## config.mk

```make
export PLATFORM = ihp-sg13g2
export DESIGN_NAME = spi_txn_arbiter
export DESIGN_NICKNAME = d
export VERILOG_FILES = /design/src/rtl/spi_txn_arbiter.sv
export SDC_FILE = /design/constraint.sdc
export NUM_CORES = 1
export LEC_CHECK = 0
export BUFFER_PORTS_ARGS = -buffer_cell sg13g2_buf_2
export CORE_MARGIN = 20
export CORE_UTILIZATION = 29
export DETAILED_ROUTE_END_ITERATION = 8
export GPL_TIMING_DRIVEN = 0
export PLACE_DENSITY = 0.53
export SLEW_MARGIN = 20
export SYNTH_ARGS = -nofsm -noshare
export SYNTH_HDL_FRONTEND = slang
export SYNTH_SLANG_ARGS = --single-unit
```

## constraint.sdc

```tcl
create_clock -name clk -period 3.6 [get_ports clk]
set_input_delay 0.54 -clock clk [delete_from_list [all_inputs] [get_ports clk]]
set_output_delay 0.54 -clock clk [all_outputs]
set_load 0.02 [all_outputs]
```

## src/rtl/spi_txn_arbiter.sv

```systemverilog
// Round-robin arbiter sharing one spi_master across NUM_REQ clients.
// Define SPI_ARB_TIMEOUT_EN to build the per-byte WAIT watchdog and err.
module spi_txn_arbiter #(
    parameter int NUM_REQ        = 4,
    parameter int LEN_W          = 4,
    parameter int GAP_CYCLES     = 4,
    parameter int TIMEOUT_CYCLES = 1024
) (
    input  logic                       clk,
    input  logic                       rst_n,
    input  logic [NUM_REQ-1:0]         req,
    input  logic [2*NUM_REQ-1:0]       req_mode,
    input  logic [LEN_W*NUM_REQ-1:0]   req_len,
    input  logic [8*NUM_REQ-1:0]       tx_data,
    output logic [NUM_REQ-1:0]         tx_ack,
    output logic [7:0]                 rx_data,
    output logic                       rx_valid,
    output logic [$clog2(NUM_REQ)-1:0] rx_id,
    output logic [NUM_REQ-1:0]         gnt,
    output logic [NUM_REQ-1:0]         txn_done,
    output logic                       busy,
    output logic [NUM_REQ-1:0]         dev_cs_n,
    output logic                       spi_start,
    output logic [7:0]                 spi_data,
    output logic [1:0]                 spi_mode,
    input  logic                       spi_done,
    input  logic [7:0]                 spi_rx,
    output logic                       err
);
    localparam int IDX_W = $clog2(NUM_REQ);
    localparam int GAP_W = (GAP_CYCLES > 1) ? $clog2(GAP_CYCLES) : 1;

    typedef enum logic [2:0] {
        IDLE, GRANT, LAUNCH, WAIT, GAP, FINISH
    } state_e;

    state_e             state_q, state_d;
    logic [IDX_W-1:0]   idx_q, idx_d;
    logic [IDX_W-1:0]   rr_q, rr_d;
    logic [1:0]         mode_q, mode_d;
    logic [LEN_W-1:0]   cnt_q, cnt_d;
    logic [GAP_W-1:0]   gap_q, gap_d;
    logic [7:0]         spi_data_q, spi_data_d;
    logic [7:0]         rx_data_q, rx_data_d;
    logic [IDX_W-1:0]   rx_id_q, rx_id_d;
    logic               rx_valid_q, rx_valid_d;
    logic               done_prev_q;
    logic               done_rise;
    logic               found;
    logic [IDX_W-1:0]   pick, cand;
    logic [NUM_REQ-1:0] onehot;
    logic               owned;

`ifdef SPI_ARB_TIMEOUT_EN
    localparam int WD_W = $clog2(TIMEOUT_CYCLES + 1);
    logic [WD_W-1:0] wd_q, wd_d;
    logic            err_q, err_d;
`endif

    assign done_rise = spi_done & ~done_prev_q;

    always_comb begin
        found = 1'b0;
        pick  = '0;
        cand  = '0;
        for (int k = 0; k < NUM_REQ; k++) begin
            cand = IDX_W'((int'(rr_q) + k) % NUM_REQ);
            if (!found && req[cand]) begin
                found = 1'b1;
                pick  = cand;
            end
        end
    end

    always_comb begin
        state_d    = state_q;
        idx_d      = idx_q;
        rr_d       = rr_q;
        mode_d     = mode_q;
        cnt_d      = cnt_q;
        gap_d      = gap_q;
        spi_data_d = spi_data_q;
        rx_data_d  = rx_data_q;
        rx_id_d    = rx_id_q;
        rx_valid_d = 1'b0;
`ifdef SPI_ARB_TIMEOUT_EN
        wd_d  = (state_q == WAIT) ? wd_q + 1'b1 : '0;
        err_d = err_q;
`endif
        unique case (state_q)
            IDLE: begin
                if (found) begin
                    idx_d   = pick;
                    mode_d  = req_mode[2*int'(pick) +: 2];
                    cnt_d   = req_len[LEN_W*int'(pick) +: LEN_W];
                    state_d = GRANT;
                end
            end
            GRANT: begin
                spi_data_d = tx_data[8*int'(idx_q) +: 8];
                state_d    = LAUNCH;
            end
            LAUNCH: state_d = WAIT;
            WAIT: begin
                if (done_rise) begin
                    rx_data_d  = spi_rx;
                    rx_id_d    = idx_q;
                    rx_valid_d = 1'b1;
                    if (cnt_q == '0) begin
                        state_d = FINISH;
                    end else begin
                        cnt_d = cnt_q - 1'b1;
                        if (GAP_CYCLES == 0) begin
                            spi_data_d = tx_data[8*int'(idx_q) +: 8];
                            state_d    = LAUNCH;
                        end else begin
                            gap_d   = '0;
                            state_d = GAP;
                        end
                    end
                end
`ifdef SPI_ARB_TIMEOUT_EN
                else if (wd_q == WD_W'(TIMEOUT_CYCLES - 1)) begin
                    err_d   = 1'b1;
                    state_d = FINISH;
                end
`endif
            end
            GAP: begin
                if (gap_q == GAP_W'(GAP_CYCLES - 1)) begin
                    spi_data_d = tx_data[8*int'(idx_q) +: 8];
                    state_d    = LAUNCH;
                end else begin
                    gap_d = gap_q + 1'b1;
                end
            end
            FINISH: begin
                rr_d    = (idx_q == IDX_W'(NUM_REQ - 1)) ? '0 : idx_q + 1'b1;
                state_d = IDLE;
            end
            default: state_d = IDLE;
        endcase
    end

    always_ff @(posedge clk) begin
        if (!rst_n) begin
            state_q     <= IDLE;
            idx_q       <= '0;
            rr_q        <= '0;
            mode_q      <= '0;
            cnt_q       <= '0;
            gap_q       <= '0;
            spi_data_q  <= '0;
            rx_data_q   <= '0;
            rx_id_q     <= '0;
            rx_valid_q  <= 1'b0;
            done_prev_q <= 1'b0;
`ifdef SPI_ARB_TIMEOUT_EN
            wd_q        <= '0;
            err_q       <= 1'b0;
`endif
        end else begin
            state_q     <= state_d;
            idx_q       <= idx_d;
            rr_q        <= rr_d;
            mode_q      <= mode_d;
            cnt_q       <= cnt_d;
            gap_q       <= gap_d;
            spi_data_q  <= spi_data_d;
            rx_data_q   <= rx_data_d;
            rx_id_q     <= rx_id_d;
            rx_valid_q  <= rx_valid_d;
            done_prev_q <= spi_done;
`ifdef SPI_ARB_TIMEOUT_EN
            wd_q        <= wd_d;
            err_q       <= err_d;
`endif
        end
    end

    // Grant and CS share one decode so only one CS can ever be low.
    assign onehot = NUM_REQ'(1) << idx_q;
    assign owned  = (state_q == GRANT) || (state_q == LAUNCH) ||
                    (state_q == WAIT)  || (state_q == GAP);

    assign gnt       = owned ? onehot : '0;
    assign dev_cs_n  = ~gnt;
    assign spi_start = (state_q == LAUNCH);
    assign tx_ack    = spi_start ? onehot : '0;
    assign txn_done  = (state_q == FINISH) ? onehot : '0;
    assign busy      = (state_q != IDLE);
    assign spi_data  = spi_data_q;
    assign spi_mode  = mode_q;
    assign rx_data   = rx_data_q;
    assign rx_id     = rx_id_q;
    assign rx_valid  = rx_valid_q;

`ifdef SPI_ARB_TIMEOUT_EN
    assign err = err_q;
`else
    assign err = 1'b0;
`endif
endmodule
```

# == Word-level counts from Yosys, hierarchy flattened ==
# Index checks and enable logic that the tools add are counted.
# op_classes
add_sub_neg,6
order_cmp,4
eq_ne,12
shift,4
mux,36
bitwise_logic,3
n_reduce_logical,22
# op_table
operator,n
indexed part select 32 x 6 -> 8 bit,1
two-way mux 4 bit,6
two-way mux 2 bit,8
case mux 8 bit (2 select lines),1
indexed part select 16 x 5 -> 4 bit,1
case mux 3 bit (5 select lines),1
less-than comparator 2 x 3 -> 1 bit (second input constant),4
two-way mux 1 bit,10
inequality test 2 bit (second input constant),5
two-way mux 3 bit,3
binary-select mux 1 bit (select 2 bit),4
two-way mux 8 bit,1
case mux 4 bit (2 select lines),1
AND reduction 2 bit,4
AND reduction 4 bit,2
indexed part select 8 x 4 -> 2 bit,1
adder 2 x 1 -> 2 bit (second input constant),3
== test 3 x 2 -> 1 bit (second input constant),2
== test 3 bit (second input constant),2
nonzero test 2 bit,3
adder 2 bit (second input constant),2
== test 2 bit (second input constant),2
logical NOT 4 bit,1
inverter 4 bit,1
other kinds (12),18
# totals
ff_bits,35
out_inout_bits,40
word_cells,98

# == Depth between registers and ports, before layout ==
# Gate-level depths: netlist (run 1).
# depth
ltp_word,15
depth_mapped,8
ltp_nobuf,6

# == Least setup slack after synthesis (run 1) ==
# OpenSTA, ideal clock, no wires.
# synth_path
kind,reg2out
from,reg idx_q[1]
to,out dev_cs_n[2]
t_arrival_ns,1.081
required_time_ns,3.060
path_slack_ns,1.979
stages_incl_launch_ff,6
path_buffers,2
cell_sequence,dfrbpq_1 > buf_1 > buf_1 > nand2b_1 > nor2_1 > inv_1
# synth_between
elab_chain_cells,3
# synth_lines
item,line_no,text
start: declaration,38,"logic [IDX_W-1:0] idx_q, idx_d;"
start signal: assignment,164,idx_q <= idx_d;
<< shifter 1 x 2 -> 4 bit,182,assign onehot = NUM_REQ'(1) << idx_q;
two-way mux 4 bit,186,assign gnt = owned ? onehot : '0;
named net gnt[2],19,"output logic [NUM_REQ-1:0] gnt,"
inverter 4 bit,187,assign dev_cs_n = ~gnt;
end: declaration,22,"output logic [NUM_REQ-1:0] dev_cs_n,"
# The timed path passes the listed nets, and every way through them passes these cells.

# == Worst setup path after layout (run 1) ==
# layout_path
from,reg idx_q[1]
to,out dev_cs_n[2]
# layout_between
elab_chain_cells,3
# layout_lines
item,line_no
<< shifter 1 x 2 -> 4 bit,182
two-way mux 4 bit,186
inverter 4 bit,187
# No other way between the ends.

==> qor.yml, run 1 <==
grt_pass1_wl_mm: 16.26
slowest_stage: "buf_1"
critPathKind: "reg -> out"
crit_family: "buffers and inverters"
p_total_w: 0.0009579
ys.flop_type: "dfrbpq_1"
dr_wl_metal3_mm: 4.803
drc: 0
nets: 502
start_util_pct: 30.38
cts_resized: 0
top_layer: "Metal4"
wl_metal2_mm: 5.631
arrival_ns: 1.49
taps: 0
layout-drive-gt1-share_pct: 29.26
cts.clk_slew.worst_paths_ns: 0.04
worst_pin_slew_ns: 0.3111
cap_violations: 0
outcome: "completed"
synth_area_per_cell_um2: 15.41
ant_nets: 0
antenna_cells: 0
place_congestion: 0.5676
syn_area_um2: 4068
ir_drop_v: 0.001808
placed_cells: 420
wl_metal4_um: 67
fin_cells: 434
hpwlAfterDp_mm: 8.896
area_delta_synth_final_pct: 36.57
path_cells: "buf_1, buf_1, buf_1, nand2b_1, nor2_1, inv_1, buf_2"
drt_iter0_drc: 123
clk_latency_ns: 0.22
cpPeakStageDelay_ns: 0.26
hold_depth: 2
numCtsBuffers: 9
max_slew_margin_pct: 87.59
dr.pass1.iters: 4
drv_fanout: 0
powerDensity_nw_per_um2: 172.4
io_buffers: 109
r2r_cells: 9
cp-end-kind: "output pin"
grt_overflow: 0
cts_root_buffer: "buf_4"
vias_per_cell: 5.198
cts.sinks: 35
row_count: 30
whs_ns: 0.3065
grt_pass1_vias: 2478
antenna_found_initial: 0
hold_class: "reg -> reg"
die_area_um2: 25100
p_leak_nw: 510.3
fmax_mhz: 492.3
core_um2: 13390
setup_viol: 0
rsz0062_at_grt: "no"
fin_crit_ns: 2.031
ys_seq_area_share_pct: 42.15
hold_viol_final: 0
n_fill_cell: 867
period_share_pct: 56.42
crit_top_cell: "buf_1"
htree_num_levels: 3
crit_required_ns: 3.06
yosys_register_bits: 35
drv_slew: 0
die_x_um: 158.4
routedWlPerCell_um: 24.20
start_kind: "flop"
grt_start_max_net_pins: 9
num_io_pins: 111
crit_fanout: 8
ys_types: 31
hold_buffers: 0
synth_warnings: 1
wirelength_mm: 10.50
clk_path_buf_depth: 2
clock_skew_ns: 0.003924
cts_setup_buffers: 0
tritoncts: "done"
crit_buf_inv: 5
track_usage_pct: 5.714
die_height_um: 158.4
vias: 2256
tns_ns: 0
syn_inst: 264
worst-path-stages: 7
cell usage after synthesis (2+ instances only):
cell      instances  area [um2]
buf_8             3       70.76
and2_1            8       72.58
a221oi_1          6       87.09
nand2b_1         16       145.2
mux2_1            3       54.43
o21ai_1          23       208.7
or4_1             2       29.03
xnor2_1           3       43.55
inv_1            19       103.4
a22oi_1           2       21.70
mux4_1           10       381.0
or2_1             4       36.29
nor2b_1           4       36.29
buf_1            14       101.6
a21oi_1          36       326.6
nor2_1           21       152.4
dfrbpq_1         35        1715
nand2_1          27       196.0
buf_4             2       29.03
nor3_1           15       136.1
worst paths after layout:
check / startpoint / endpoint / slack (ns)
min: spi_data[7]$_SDFFE_PN0P_ / spi_data[7]$_SDFFE_PN0P_ / 0.31
min reg2reg: spi_data[7]$_SDFFE_PN0P_ / spi_data[7]$_SDFFE_PN0P_ / 0.31
max: idx_q[1]$_SDFFE_PN0P_ / dev_cs_n[2] / 1.57
max reg2reg: rr_q[1]$_SDFFE_PN0P_ / spi_mode[0]$_SDFFE_PN0P_ / 2.04
metrics by stage:
| stage | cell area [um2] | setup slack, ns | util (%) |
|---|---|---|---|
| floorplan | 4315 | 1.979 | - |
| global placement | 5303 | 1.838 | 39.61 |
| detailed placement | 5398 | 1.752 | 40.31 |
| CTS | 5556 | 1.516 | 41.49 |
| global route | 5556 | 1.391 | 41.49 |
| finish | 5556 | 1.569 | 41.49 |
where the power goes:
group	internal (W)	total (W)	switching [W]
Sequential	0.000558	0.000569	0.0000107
Combinational	0.0000996	0.000202	0.000102
Clock	0.0000956	0.000187	0.0000911
kinds of logic after synthesis:
group	after synthesis	share of synthesized area, %
AOI/OAI and AO/OA	68	16.14
xor gates and xnor gates	4	1.427
buffers and inverters	39	7.716
DFF	35	42.15
muxes	13	10.70
other	2	0.3568
and+or+nand+nor	103	21.50
flip-flops by register name, indices dropped and copies added, names as in the netlist:
signal,flops
done_prev_q,1
rx_valid,1
rx_id,2
rr_q,2
spi_data,8
idx_q,2
rx_data,8
cnt_q,4
state_q,3
spi_mode,2
gap_q,2
worst register-to-register path, delay by kind of cell, from the launching register on:
| kind | cells | stage delay (ns) |
|---|---|---|
| and+or+nand+nor | 2 | 0.22 |
| buffers and inverters | 3 | 0.34 |
| AOI/OAI and AO/OA | 1 | 0.10 |
| muxes | 3 | 0.54 |
| DFF | 1 | 0.25 |
cell type report:
class / instances / area [um2] / share of cell area [%]
plain buffers: 20 / 210.5 / 3.788
clock inverters: 5 / 27.22 / 0.4899
multi-input cells: 188 / 2025 / 36.45
clock buffers: 9 / 130.6 / 2.351
inverters: 19 / 103.4 / 1.862
tie cells: 36 / 261.3 / 4.703
repair buffers: 122 / 1083 / 19.50
flip-flops and latches: 35 / 1715 / 30.86
placed cells by master (no fill, tap or decap), types with 4 or more instances in the layout:
cell      netlist  final
a21oi_1        36     36
a221oi_1        6      6
and2_1          8      8
buf_1          14     27
buf_2           1    110
buf_4           2     11
dfrbpq_1       35     35
inv_1          19     24
mux4_1         10     10
nand2_1        27     27
nand2b_1       16     16
nor2_1         21     21
nor2b_1         4      4
nor3_1         15     15
o21ai_1        23     23
or2_1           4      4
tiehi           1     35
routing by layer:
| metal | vias to the layer above | global-route usage, % |
|---|---|---|
| Metal5 | - | 0 |
| Metal4 | 0 | 0 |
| Metal3 | 24 | 9.365 |
| Metal2 | 989 | 14.02 |
| Metal1 | 1243 | - |
Note: power is estimated with default switching activity, not from simulation.
==> run 2: changes to the inputs <==
==> constraint.sdc (replaced) <==
create_clock -name clk -period 1.91 [get_ports clk]
set_input_delay 0.2865 -clock clk [delete_from_list [all_inputs] [get_ports clk]]
set_output_delay 0.2865 -clock clk [all_outputs]
set_load 0.02 [all_outputs]
==> qor.yml, run 2 (synthesis results as in run 1) <==
numCtsBuffers: 9  # unchanged
tns_ns: 0  # unchanged
period_share_pct: 90.35
hold_buffers: 0  # unchanged
cts_setup_buffers: 0  # unchanged
rsz0062_at_grt: "no"
start_kind: "flop"
drv_slew: 0  # unchanged
layout-drive-gt1-share_pct: 29.33  # +0.068 points
postPlaceCellArea_um2: 5398  # unchanged
drt_iter0_drc: 120  # -2.4%
routedWlPerCell_um: 24.22  # about the same
grt_overflow: 0  # unchanged
ir_drop_v: 0.003407  # +88%
antenna_found_initial: 0  # unchanged
slowest_stage: "dfrbpq_1"
die_x_um: 158.4  # unchanged
crit_buf_inv: 4  # -1
fin_cells: 433  # -0.23%
layout_commonest_cell: "buf_2"
drv_fanout: 0  # unchanged
clock_skew_ns: 0.003911  # -0.00001297 ns
final_area_um2: 5548  # -0.13%
antenna_cells: 0  # unchanged
hpwlAfterDp_mm: 8.896  # unchanged
core_um2: 13390  # unchanged
dr.pass1.iters: 4  # unchanged
hold_viol_final: 0  # unchanged
cp-end-kind: "output pin"
cts.clk_slew.worst_paths_ns: 0.04  # about the same
wirelength_mm: 10.49  # -0.14%
vias: 2252  # -0.18%
start_util_pct: 30.38  # unchanged
p_total_w: 0.001804  # +88%
fmax_mhz: 579.5
cap_violations: 0  # unchanged
crit_required_ns: 1.62  # -1.44 ns
tritoncts: "done"
critPathKind: "reg -> out"
outcome: "completed"
placed_cells: 420  # unchanged
setup_viol: 0  # unchanged
track_usage_pct: 5.714  # unchanged
grt_pass1_wl_mm: 16.26  # unchanged
num_io_pins: 111  # unchanged
p_leak_nw: 511.0  # +0.13%
crit_top_cell: "buf_1"
clk_latency_ns: 0.22  # about the same
grt_start_max_net_pins: 9  # unchanged
io_buffers: 109  # unchanged
crit_fanout: 8  # unchanged
clk_path_buf_depth: 2  # unchanged
arrival_ns: 1.44  # -0.05 ns
grt_pass1_vias: 2478  # unchanged
cpPeakStageDelay_ns: 0.38  # +0.12 ns
crit_family: "buffers and inverters"
cts_root_buffer: "buf_4"
nets: 501  # -0.20%
htree_num_levels: 3  # unchanged
powerDensity_nw_per_um2: 325.1  # +89%
drc: 0  # unchanged
worst_pin_slew_ns: 0.3160  # +0.004959 ns
taps: 0  # unchanged
layout_common_cells: "110 x buf_2, 36 x a21oi_1, 35 x dfrbpq_1, 35 x tiehi, 27 x nand2_1"
cts.sinks: 35  # unchanged
area_delta_synth_final_pct: 36.40
max_slew_margin_pct: 87.40  # -0.20 points
hold_class: "in -> reg"
place_congestion: 0.5676  # unchanged
vias_per_cell: 5.201  # about the same
path_cells: "buf_1, buf_1, nand2b_1, nor2_1, inv_1, buf_2"
row_count: 30  # unchanged
die_area_um2: 25100  # unchanged
whs_ns: 0.2212  # -0.08525 ns
die_height_um: 158.4  # unchanged
ant_nets: 0  # unchanged
fin_crit_ns: 1.726
-- run 2: stage by stage --
step                utilization (%)  setup slack (ns)
global route                  41.44           0.01737
detailed placement            40.31            0.3158
global placement              39.61            0.4019
CTS                           41.49           0.07977
floorplan                         -            0.5429
finish                        41.44            0.1843
-- run 2: what timing repair did --
action,CTS,global route
resized for setup,0,0
setup endpoints to repair,0,5
endpoints found under the hold margin,0,0
-- run 2: cell type report --
cell class | instances | area (um2)
tie cells | 36 | 261.3
clock buffers | 9 | 130.6
plain buffers | 19 | 203.2
inverters | 19 | 103.4
fillers | 866 | 7842
repair buffers | 122 | 1083
flip-flops and latches | 35 | 1715
clock inverters | 5 | 27.22
multi-input cells | 188 | 2025
-- run 2: per-layer routing --
layer / track usage, % / wire length, um / vias to the layer above
Metal4: 0 / 86 / 0
Metal2: 14.02 / 5602 / 986
Metal5: 0 / 0 / -
Metal1: - / - / 1242
Metal3: 9.365 / 4797 / 24
-- run 2: path summary, 6_finish.rpt --
check                           cells after the start  slack (ns)                     start                        to
worst min-delay path                                2        0.22                  spi_done    done_prev_q$_SDFF_PN0_
worst max-delay path                                6        0.18     idx_q[1]$_SDFFE_PN0P_               dev_cs_n[2]
worst min register to register                      2        0.31  spi_data[6]$_SDFFE_PN0P_  spi_data[6]$_SDFFE_PN0P_
worst max register to register                      9        0.36      rr_q[1]$_SDFFE_PN0P_  spi_mode[0]$_SDFFE_PN0P_
-- run 2: worst reg2reg max path: stages, from the launching register on --
cell and delay [ns]:
dfrbpq_1 0.25, mux2_1 0.20, a22oi_1 0.10, buf_4 0.12, buf_1 0.14, and2_2 0.15, buf_8 0.08, mux4_1 0.22
mux2_1 0.12, and2_1 0.07
-- run 2: report_power, final --
group / switching, W / internal (W)
combinational: 0.000189 / 0.000187
sequential: 0.0000234 / 0.00105
clock: 0.000171 / 0.000180
==> run 3: changes to the inputs <==
--- a/config.mk
+++ b/config.mk
@@ -6,11 +6,11 @@
 export NUM_CORES = 1
 export LEC_CHECK = 0
 export BUFFER_PORTS_ARGS = -buffer_cell sg13g2_buf_2
-export CORE_MARGIN = 20
 export CORE_UTILIZATION = 29
 export DETAILED_ROUTE_END_ITERATION = 8
 export GPL_TIMING_DRIVEN = 0
 export PLACE_DENSITY = 0.53
+export REMOVE_ABC_BUFFERS = 1
 export SLEW_MARGIN = 20
 export SYNTH_ARGS = -nofsm -noshare
 export SYNTH_HDL_FRONTEND = slang
==> qor.yml, run 3 (synthesis results as in run 1) <==
r2r_slack_ns: 0.40  # +0.04 ns
place_congestion: 0.5931  # +4.5%
area_delta_synth_final_pct: 33.01
outcome: "completed"
vias_per_cell: 5.277  # +1.5%
max_slew_margin_pct: 87.28  # -0.11 points
hold_class: "in -> reg"
powerDensity_nw_per_um2: 332.4  # +2.2%
row_count: 30  # unchanged
crit_family: "buffers and inverters"
grt_pass1_wl_mm: 15.73  # -3.3%
drv_slew: 0  # unchanged
die_height_um: 153.4  # -3.2%
rsz0062_at_grt: "no"
ant_nets: 0  # unchanged
nets: 491  # -2.0%
ir_drop_v: 0.003384  # -0.66%
arrival_ns: 1.44  # about the same
clock_skew_ns: 0.005697  # +0.001787 ns
routedWlPerCell_um: 24.52  # +1.3%
cp-end-kind: "output pin"
worst-path-stages: 6  # unchanged
path_cells: "buf_1, buf_1, nand2b_1, nor2_1, inv_1, buf_2"
core_um2: 13390  # unchanged
hold_buffers: 0  # unchanged
crit_start: "idx_q[1]$_SDFFE_PN0P_"
layout-drive-gt1-share_pct: 28.61  # -0.73 points
antenna_cells: 0  # unchanged
die_x_um: 153.4  # -3.2%
cp-endpoint: "dev_cs_n[2]"
postPlaceCellArea_um2: 5253  # -2.7%
start_kind: "flop"
slowest_stage: "buf_1"
r2r-end: "rx_data[1]$_SDFFE_PN0P_"
clk_path_buf_depth: 2  # unchanged
cts.clk_slew.worst_paths_ns: 0.04  # about the same
grt_overflow: 0  # unchanged
r2r_cells: 8  # -1
setup_slack_ns: 0.1843  # +0.00007100 ns
clk_latency_ns: 0.23  # about the same
r2r_start: "state_q[1]$_SDFFE_PN0P_"
track_usage_pct: 6.038  # +0.32 points
numCtsBuffers: 9  # unchanged
p_leak_nw: 515.1  # +0.81%
taps: 0  # unchanged
vias: 2232  # -0.89%
dp_slack_ns: 0.3590  # +0.04318 ns
tns_ns: 0  # unchanged
crit_buf_inv: 4  # unchanged
drv_fanout: 0  # unchanged
cap_violations: 0  # unchanged
num_io_pins: 111  # unchanged
dr.pass1.iters: 4  # unchanged
grt_pass1_vias: 2408  # -2.8%
cts_root_buffer: "buf_4"
antenna_found_initial: 0  # unchanged
fin_crit_ns: 1.726  # -0.00007100 ns
wirelength_mm: 10.37  # -1.1%
critPathKind: "reg -> out"
crit_required_ns: 1.62  # about the same
start_util_pct: 30.38  # unchanged
cts_setup_buffers: 0  # unchanged
hold_viol_final: 0  # unchanged
final_area_um2: 5411  # -2.5%
worst_pin_slew_ns: 0.3188  # +0.002804 ns
drc: 0  # unchanged
cts.sinks: 35  # unchanged
io_buffers: 109  # unchanged
crit_fanout: 8  # unchanged
crit_top_cell: "buf_1"
cpPeakStageDelay_ns: 0.29  # -0.09 ns
die_area_um2: 23540  # -6.2%
layout_commonest_cell: "buf_2"
htree_num_levels: 3  # unchanged
hpwlAfterDp_mm: 8.553  # -3.9%
setup_viol: 0  # unchanged
period_share_pct: 90.35  # about the same
fmax_mhz: 579.5  # about the same
tritoncts: "done"
cts_resized: 0  # unchanged
drt_iter0_drc: 71  # -41%
grt_start_max_net_pins: 9  # unchanged
n_fill_cell: 891  # +2.9%
layout_common_cells: "109 x buf_2, 36 x a21oi_1, 35 x dfrbpq_1, 35 x tiehi, 27 x nand2_1"
[run 3: changes by cell type in the layout (fill, tap and decap cells not counted), sizes merged]
| cell | previous run | this run |
|---|---|---|
| buf | 150 | 140 |
[run 3: worst reg2reg max path: cells and delay by family, from the launching register on]
kind | cells | stage delay, ns
AOI/OAI and AO/OA | 1 | 0.07
buffers and inverters | 3 | 0.52
DFF | 1 | 0.24
and+or+nand+nor | 4 | 0.55
[run 3: cell type report]
class / count / area [um2] / share of cell area [%]
clock buffers: 9 / 130.6 / 2.414
clock inverters: 5 / 27.22 / 0.5030
inverters: 19 / 103.4 / 1.911
multi-input cells: 188 / 2025 / 37.42
flip-flops and latches: 35 / 1715 / 31.69
tie cells: 36 / 261.3 / 4.829
repair buffers: 131 / 1149 / 21.23
[run 3: routing by layer]
metal   vias up  wire length [um]  GRT usage (%)
Metal1     1221                 -              -
Metal3       18              4938          10.46
Metal2      993              5390          14.07
Metal4        0                44              0
Metal5        -                 0              0
[run 3: worst min path at each step]
stage / start / to / slack (ns) / depth (start not counted)
2_1_floorplan: gap_q[0]$_SDFFE_PN0P_ / gap_q[0]$_SDFFE_PN0P_ / 0.27 / 1
3_3_place_gp: spi_data[6]$_SDFFE_PN0P_ / spi_data[6]$_SDFFE_PN0P_ / 0.29 / 2
3_5_place_dp: spi_data[6]$_SDFFE_PN0P_ / spi_data[6]$_SDFFE_PN0P_ / 0.30 / 2
4_1_cts: spi_done / done_prev_q$_SDFF_PN0_ / 0.21 / 2
5_1_grt: spi_done / done_prev_q$_SDFF_PN0_ / 0.20 / 2
6_report: spi_done / done_prev_q$_SDFF_PN0_ / 0.22 / 2
[run 3: metrics by stage]
step                      hold WS, ns  std cells  power (W)  util [%]
after floorplan                0.2743        278   0.001300         -
after detailed placement       0.2951        409   0.001449     39.23
after CTS                      0.2091        423   0.001815     40.41
after global placement         0.2929        387   0.001433     38.04
final                          0.2183        423   0.001799     40.41
after global routing           0.1965        423   0.001885     40.41
[run 3: report_power, final]
part / internal [W] / switching (W)
clock: 0.000180 / 0.000182
sequential: 0.00105 / 0.0000228
combinational: 0.000172 / 0.000188
total: 0.00140 / 0.000393
